===== src/rtl/tt_um_unload.sv =====
// Weight readback streamer: snapshots the parallel weight bus on start and
// replays it LSB chunk first as OUT_WIDTH-bit beats over a valid/ready port.
module tt_um_unload #(
  parameter int MAX_IN_LEN  = 16,
  parameter int MAX_OUT_LEN = 8,
  parameter int OUT_WIDTH   = 8,
  localparam int W     = 2 * MAX_IN_LEN * MAX_OUT_LEN,
  localparam int N     = W / OUT_WIDTH,
  localparam int IDX_W = (N > 1) ? $clog2(N) : 1
) (
  input  logic                 clk,
  input  logic                 rst_n,
  input  logic                 ena,
  input  logic                 ui_start,
  input  logic [W-1:0]         ui_weights,
  input  logic                 ui_ready,
  output logic [OUT_WIDTH-1:0] uo_data,
  output logic                 uo_valid,
  output logic                 uo_last,
  output logic                 uo_busy,
  output logic                 uo_done
);

  typedef enum logic [1:0] {S_IDLE, S_SEND, S_DONE} state_t;

  localparam logic [IDX_W-1:0] LAST_IDX = IDX_W'(N - 1);

  state_t                          state_q, state_d;
  logic [IDX_W-1:0]                idx_q, idx_d;
  // Beat-indexed view of the snapshot so the output mux is a plain array select.
  logic [N-1:0][OUT_WIDTH-1:0]     shadow_q, shadow_d;

  always_comb begin
    state_d  = state_q;
    idx_d    = idx_q;
    shadow_d = shadow_q;
    case (state_q)
      S_IDLE: begin
        if (ui_start) begin
          shadow_d = ui_weights;
          idx_d    = '0;
          state_d  = S_SEND;
        end
      end
      S_SEND: begin
        if (ui_ready) begin
          if (idx_q == LAST_IDX) state_d = S_DONE;
          else                   idx_d   = idx_q + IDX_W'(1);
        end
      end
      S_DONE: begin
        state_d = S_IDLE;
        idx_d   = '0;
      end
      default: begin
        state_d = S_IDLE;
        idx_d   = '0;
      end
    endcase
    // Disable overrides everything: abort silently, no done pulse.
    if (!ena) begin
      state_d = S_IDLE;
      idx_d   = '0;
    end
  end

  always_ff @(posedge clk) begin
    if (!rst_n) begin
      state_q  <= S_IDLE;
      idx_q    <= '0;
      shadow_q <= '0;
    end else begin
      state_q  <= state_d;
      idx_q    <= idx_d;
      shadow_q <= shadow_d;
    end
  end

  // Outputs decode only registered state, so ui_ready never reaches them.
  always_comb begin
    uo_valid = (state_q == S_SEND);
    uo_busy  = (state_q == S_SEND);
    uo_done  = (state_q == S_DONE);
    uo_last  = (state_q == S_SEND) && (idx_q == LAST_IDX);
    uo_data  = (state_q == S_SEND) ? shadow_q[idx_q] : '0;
  end

endmodule

===== config.mk =====
export PLATFORM = ihp-sg13g2
export DESIGN_NAME = tt_um_unload
export DESIGN_NICKNAME = d
export VERILOG_FILES = /design/src/rtl/tt_um_unload.sv
export SDC_FILE = /design/constraint.sdc
export NUM_CORES = 1
export LEC_CHECK = 0
export ABC_AREA = 0
export BUFFER_PORTS_ARGS = -buffer_cell sg13g2_buf_2
export CAP_MARGIN = 20
export CORE_UTILIZATION = 55
export CTS_BUF_LIST = sg13g2_buf_8
export DETAILED_ROUTE_END_ITERATION = 7
export MAX_ROUTING_LAYER = Metal4
export PLACE_DENSITY = 0.8
export SLEW_MARGIN = 20
export SYNTH_ARGS = -nofsm -noshare
export SYNTH_HDL_FRONTEND = slang
export SYNTH_SLANG_ARGS = --single-unit

===== constraint.sdc =====
create_clock -name clk -period 1.6 [get_ports clk]
set_input_delay 0.16 -clock clk [delete_from_list [all_inputs] [get_ports clk]]
set_output_delay 0.16 -clock clk [all_outputs]
set_load 0.02 [all_outputs]

After elaboration in Yosys (flattened, before gate mapping)

Index checks and enable logic that the tools add are counted.

Add/subtract/negate cells: 1
Magnitude comparators: 1
Equality and inequality tests: 7
Multiplexer cells: 11
Reduce and logical (&&, ||, !) cells: 6

Operators by type and width:

| cell                | count |
|---|---|
| $bmux 8 s5          | 1 |
| $mux 8              | 2 |
| $mux 5              | 3 |
| $pmux 5 s2          | 1 |
| $lt 5x6->1 const B  | 1 |
| $mux 2              | 3 |
| $ne 2x2->1 const B  | 3 |
| $reduce_and 3->1    | 2 |
| $add 5x1->5 const B | 1 |
| $eq 5x5->1 const B  | 1 |
| $pmux 2 s2          | 1 |
| $reduce_and 2->1    | 2 |
| $eq 2x1->1 const B  | 1 |
| $eq 2x2->1 const B  | 1 |
| $logic_not 2->1     | 1 |
| $ne 2x1->1 const B  | 1 |
| $logic_and 1x1->1   | 1 |

Output and inout bits: 12
Flip-flop bits (word level): 263

Logic depth before layout (Yosys ltp)

Depth in word-level cells: 4
Mapped depth: 8
Mapped depth without buffers: 6

Worst setup path after synthesis

Ideal clock, no wire load.

Path type: reg2out
From: reg idx_q[1]
To: out uo_data[4]
Stages on the path, launching flop included: 7
Path slack: 430 ps
Data arrival time: 1010 ps
Required time: 1440 ps
Cells stage by stage: dfrbpq_1 -> buf_16 -> buf_8 -> buf_8 -> mux4_1 -> a221oi_1 -> a21oi_1

Cells in the longest elaborated chain, start to end: 3

RTL lines:

| element                      | line | source |
|---|---|---|
| from (decl)                  | 29   | `logic [IDX_W-1:0] idx_q, idx_d;` |
| from (signal assigned)       | 74   | `idx_q <= idx_d;` |
| $bmux 8 s5                   | 85   | `uo_data = (state_q == S_SEND) ? shadow_q[idx_q] : '0;` |
| $mux 8 (implied by the code) | 85   |  |
| $mux 8                       | 85   |  |
| to (decl)                    | 17   | `output logic [OUT_WIDTH-1:0] uo_data,` |

Every way passes these cells. The select of a mux whose other input is x is not followed.

Final worst setup path

From: reg idx_q[2]
To: out uo_data[1]

The elaborated chain is that of the path after synthesis.

==> impl_metrics.prom <==
# TYPE chip_impl_metric gauge
chip_impl_metric{name="minimum_period_implied_by_the_final_worst_setup_slack",unit="ns"} 1.681
chip_impl_metric{name="mappedNetlistArea",unit="sq um"} 25280
chip_impl_info{name="critical_path.most_common_cell",value="sg13g2_buf_8"} 1
chip_impl_info{name="biggest_area_contributors_in_the_synthesized_netlist",value="sg13g2_dfrbpq_1 (51%), sg13g2_mux2_1 (20%), sg13g2_and2_1 (9.5%), sg13g2_mux4_1 (5.7%), sg13g2_buf_8 (3.4%)"} 1
chip_impl_metric{name="synth.ff_latch_count",unit=""} 263
chip_impl_metric{name="timing.fmax",unit="MHz"} 594.8
chip_impl_metric{name="irDropWorstVdd",unit="mV"} 12.56
chip_impl_metric{name="critical_path_required",unit="ns"} 1.44
chip_impl_metric{name="post-synth-top-area-fraction",unit=""} 0.5097
chip_impl_info{name="worst_setup_path_start_kind",value="flop"} 1
chip_impl_info{name="cts-root-buf",value="sg13g2_buf_8"} 1
chip_impl_metric{name="grt_antenna_before_repair",unit=""} 0
chip_impl_metric{name="detail_route.vias_per_cell",unit=""} 5.484
chip_impl_metric{name="detailroute.via_count",unit=""} 9981
chip_impl_metric{name="tightestPinTransition",unit="ns"} 0.2422
chip_impl_metric{name="maxSlewViolCount",unit=""} 0
chip_impl_metric{name="route.antenna.remaining_nets",unit=""} 0
chip_impl_metric{name="first_pass_iters",unit=""} 5
chip_impl_metric{name="buffer_ports.inserted",unit=""} 272
chip_impl_info{name="setup.worst_path.end_class",value="output port"} 1
chip_impl_metric{name="clk-insertion-delay-late",unit="ns"} 0.29
chip_impl_metric{name="post_synth.cell_area_avg",unit="sq um"} 22.19
chip_impl_metric{name="crit_arrival",unit="ns"} 1.52
chip_impl_info{name="run_status",value="finished, violations left"} 1
chip_impl_metric{name="cellPowerDensity",unit="nW/um^2"} 467.4
chip_impl_metric{name="fillCellCount",unit=""} 2020
chip_impl_metric{name="grt_start_max_net_pins",unit=""} 9
chip_impl_metric{name="clock_slew_seen_by_the_registers_of_the_worst_setup_and_hold_paths",unit="ns"} 0.03
chip_impl_metric{name="drv_fanout",unit=""} 0
chip_impl_metric{name="final_layout_size_suffix_gt1_frac",unit=""} 0.2269
chip_impl_metric{name="die_y",unit="microns"} 249.4
chip_impl_metric{name="tapcell.inserted",unit=""} 0
chip_impl_metric{name="average_wire_length_per_cell_after_detail_routing",unit="microns"} 30.10
chip_impl_metric{name="grt_pass1_wl",unit="microns"} 81000
chip_impl_metric{name="cell_row_count",unit=""} 56
chip_impl_metric{name="setup-violations-final",unit=""} 8
chip_impl_metric{name="post-route-worst-setup-slack",unit="ns"} -0.08128
chip_impl_metric{name="cell_count_after_synthesis",unit=""} 1139
chip_impl_metric{name="seq_area_frac_synth",unit=""} 0.5097
chip_impl_metric{name="final_net_count",unit=""} 2075
chip_impl_metric{name="synth.yosys.warnings",unit=""} 1
chip_impl_metric{name="number_of_cells_after_detailed_placement",unit=""} 1746
chip_impl_metric{name="grt-ovfl-total",unit=""} 0
chip_impl_metric{name="post_synth_num_cell_types",unit=""} 31
chip_impl_metric{name="clock_tree.htree_level_count",unit=""} 3
chip_impl_metric{name="slew_headroom",unit=""} 0.9034
chip_impl_info{name="type_of_the_worst_setup_path",value="reg -> out"} 1
chip_impl_metric{name="cts-root-to-sink-buffers",unit=""} 3
chip_impl_info{name="timing.critical_path.slowest_stage_cell",value="sg13g2_a221oi_1"} 1
chip_impl_metric{name="initial_utilization",unit=""} 0.5579
chip_impl_metric{name="clock_sink_count",unit=""} 263
chip_impl_metric{name="global_route.usage.total",unit=""} 0.1578
chip_impl_metric{name="routabilityCongestion",unit=""} 0.6987
chip_impl_info{name="timing.hold.worst.class",value="in -> reg"} 1
chip_impl_metric{name="maximum_capacitance_violations",unit=""} 0
chip_impl_info{name="cts_tree",value="done"} 1
chip_impl_metric{name="dpl.hpwl",unit="microns"} 44860
chip_impl_metric{name="antenna_cells",unit=""} 0
chip_impl_metric{name="layout_worst_path_cycle_share",unit=""} 1.051
chip_impl_metric{name="hold_violation_count_in_the_final_report",unit=""} 0
chip_impl_metric{name="final_core_util",unit=""} 0.6997
chip_impl_metric{name="floorplan.core_area",unit="sq um"} 45320
chip_impl_metric{name="syn2layout_area_growth",unit="%"} 25.42
chip_impl_metric{name="fin_worst_skew",unit="ns"} 0.01000
chip_impl_metric{name="die_w",unit="microns"} 249.4
chip_impl_info{name="failed_checks",value="negative setup slack"} 1
chip_impl_metric{name="multi_input_comb_area",unit="sq um"} 10900
chip_impl_info{name="ys_dominant_reg_cell",value="sg13g2_dfrbpq_1"} 1
chip_impl_metric{name="remaining_drc_errors",unit=""} 0
chip_impl_metric{name="pleak",unit="nW"} 1080
chip_impl_metric{name="critPathMaxStageDelay",unit="ns"} 0.25
chip_impl_metric{name="initialDrtViolationCount",unit=""} 417
chip_impl_info{name="grt_setup_unrepaired",value="true"} 1
chip_impl_metric{name="largest_fanout_on_the_critical_path",unit=""} 8
chip_impl_metric{name="area.sequential",unit="sq um"} 12890
chip_impl_metric{name="grt_pass1_vias",unit=""} 10780
chip_impl_metric{name="die_area",unit="sq um"} 62200
chip_impl_info{name="yosys.area.top_type",value="sg13g2_dfrbpq_1"} 1
chip_impl_metric{name="hold_fix_buffers_cts",unit=""} 0
chip_impl_metric{name="boundaryPins",unit=""} 273
chip_impl_metric{name="routed_wire_length",unit="microns"} 54780
chip_impl_metric{name="number_of_buffers_created_by_cts",unit=""} 42
chip_impl_info{name="cells_traversed_along_the_worst_timing_path",value="buf_8 -> buf_8 -> buf_8 -> buf_1 -> mux4_1 -> o21ai_1 -> a221oi_1 -> buf_2"} 1
chip_impl_metric{name="final-instance-count-excl-fill",unit=""} 1820
-- cells in the mapped netlist, drive strengths merged, types with 3 or more instances --
| master | number |
|---|---|
| nor2 | 26 |
| nand2 | 8 |
| nand2b | 37 |
| a22oi | 18 |
| mux4 | 38 |
| a221oi | 17 |
| mux2 | 284 |
| a21o | 3 |
| nand3 | 10 |
| inv | 4 |
| buf | 92 |
| a21oi | 18 |
| and2 | 265 |
| nor2b | 14 |
| o21ai | 31 |
| dfrbpq | 263 |
-- cells in the final DEF, fill, tap and decap left out, types with 4 or more instances in the layout --
cell type	synthesis	final
sg13g2_dfrbpq_1	263	260
sg13g2_buf_2	7	296
sg13g2_nand2b_1	37	37
sg13g2_mux4_1	38	38
sg13g2_mux2_1	284	284
sg13g2_tiehi	1	263
sg13g2_a21oi_2	1	4
sg13g2_o21ai_1	31	31
sg13g2_a22oi_1	18	18
sg13g2_nand2_1	8	8
sg13g2_a221oi_1	17	17
sg13g2_buf_16	4	8
sg13g2_a21oi_1	17	14
sg13g2_buf_1	33	114
sg13g2_nor2_1	25	25
sg13g2_buf_8	36	85
sg13g2_nor2b_2	0	5
sg13g2_and2_1	265	264
sg13g2_nand3_1	10	10
sg13g2_nor2b_1	14	9
sg13g2_buf_4	12	7
-- area by class of cell --
class | count | area share
Sequential cell | 263 | 0.4065
Clock buffer | 49 | 0.03645
Inverter | 4 | 0.0008011
Tie cell | 263 | 0.06020
Multi-Input combinational cell | 779 | 0.3436
Timing Repair Buffer | 461 | 0.1522
Clock inverter | 1 | 0.0001717
-- metrics by stage --
stage / area, sq um / setup WS, ns / total power [mW] / TNS [ns] / hold slack (ns)
2_1_floorplan: 27180 / 0.4301 / 10.51 / 0 / 0.2538
3_3_place_gp: 29550 / 0.02774 / 10.90 / 0 / 0.3160
3_5_place_dp: 29580 / -0.009574 / 10.93 / -0.01149 / 0.3197
4_1_cts: 31520 / -0.1212 / 14.81 / -0.5702 / 0.03435
5_1_grt: 31710 / -0.1978 / 15.20 / -1.289 / 0.02606
6_report: 31710 / -0.08128 / 14.82 / -0.4615 / 0.05189
-- what timing repair did --
action | in CTS | in global routing
setup buffers | 15 | 10
setup endpoints to repair | 17 | 37
hold endpoints to repair | 0 | 0
resized for setup | 89 | 13
pin swaps | 27 | 12
-- worst max-delay path: cells and delay by family, from the launching register on --
kind	cells	cell delay (ns)
AOI/OAI and AO/OA	2	0.33
buffers and inverters	5	0.54
DFF	1	0.23
muxes	1	0.14
-- power breakdown --
part | internal, mW | switching (mW)
clock network | 2.26 | 1.69
logic | 0.829 | 0.544
registers | 9.35 | 0.157
total | 12.4 | 2.39
-- logic make-up after synthesis --
kind of cell / count (synthesis) / share of synthesized area
AND/OR/NAND/NOR: 370 / 0.1316
multiplexers: 322 / 0.2611
flip-flops: 263 / 0.5097
buffers and inverters: 96 / 0.06058
AO/OA/AOI/OAI: 87 / 0.03679
other: 1 / 0.0002871
-- registers in the layout, summed over array words and instances (netlist names) --
register,count
shadow_q,256
idx_q,5
state_q,2
-- worst paths after layout --
| path | from | endpoint | slack, ns | cells after the start |
|---|---|---|---|---|
| setup reg to reg | state_q[0] | shadow_q[24] | 0.10 | 8 |
| hold / removal | ena | state_q[1] | 0.05 | 2 |
| setup / recovery | idx_q[2] | uo_data[1] | -0.08 | 8 |
| hold reg to reg | state_q[1] | state_q[0] | 0.34 | 1 |
-- layer usage --
layer,track usage,routed length [microns],vias to the layer above
Metal5,-,0,-
Metal1,-,-,5326
Metal2,0.2783,28660,4478
Metal4,0.0009779,1171,0
Metal3,0.1866,24940,177
No activity file was read; power rests on OpenSTA's default activity.
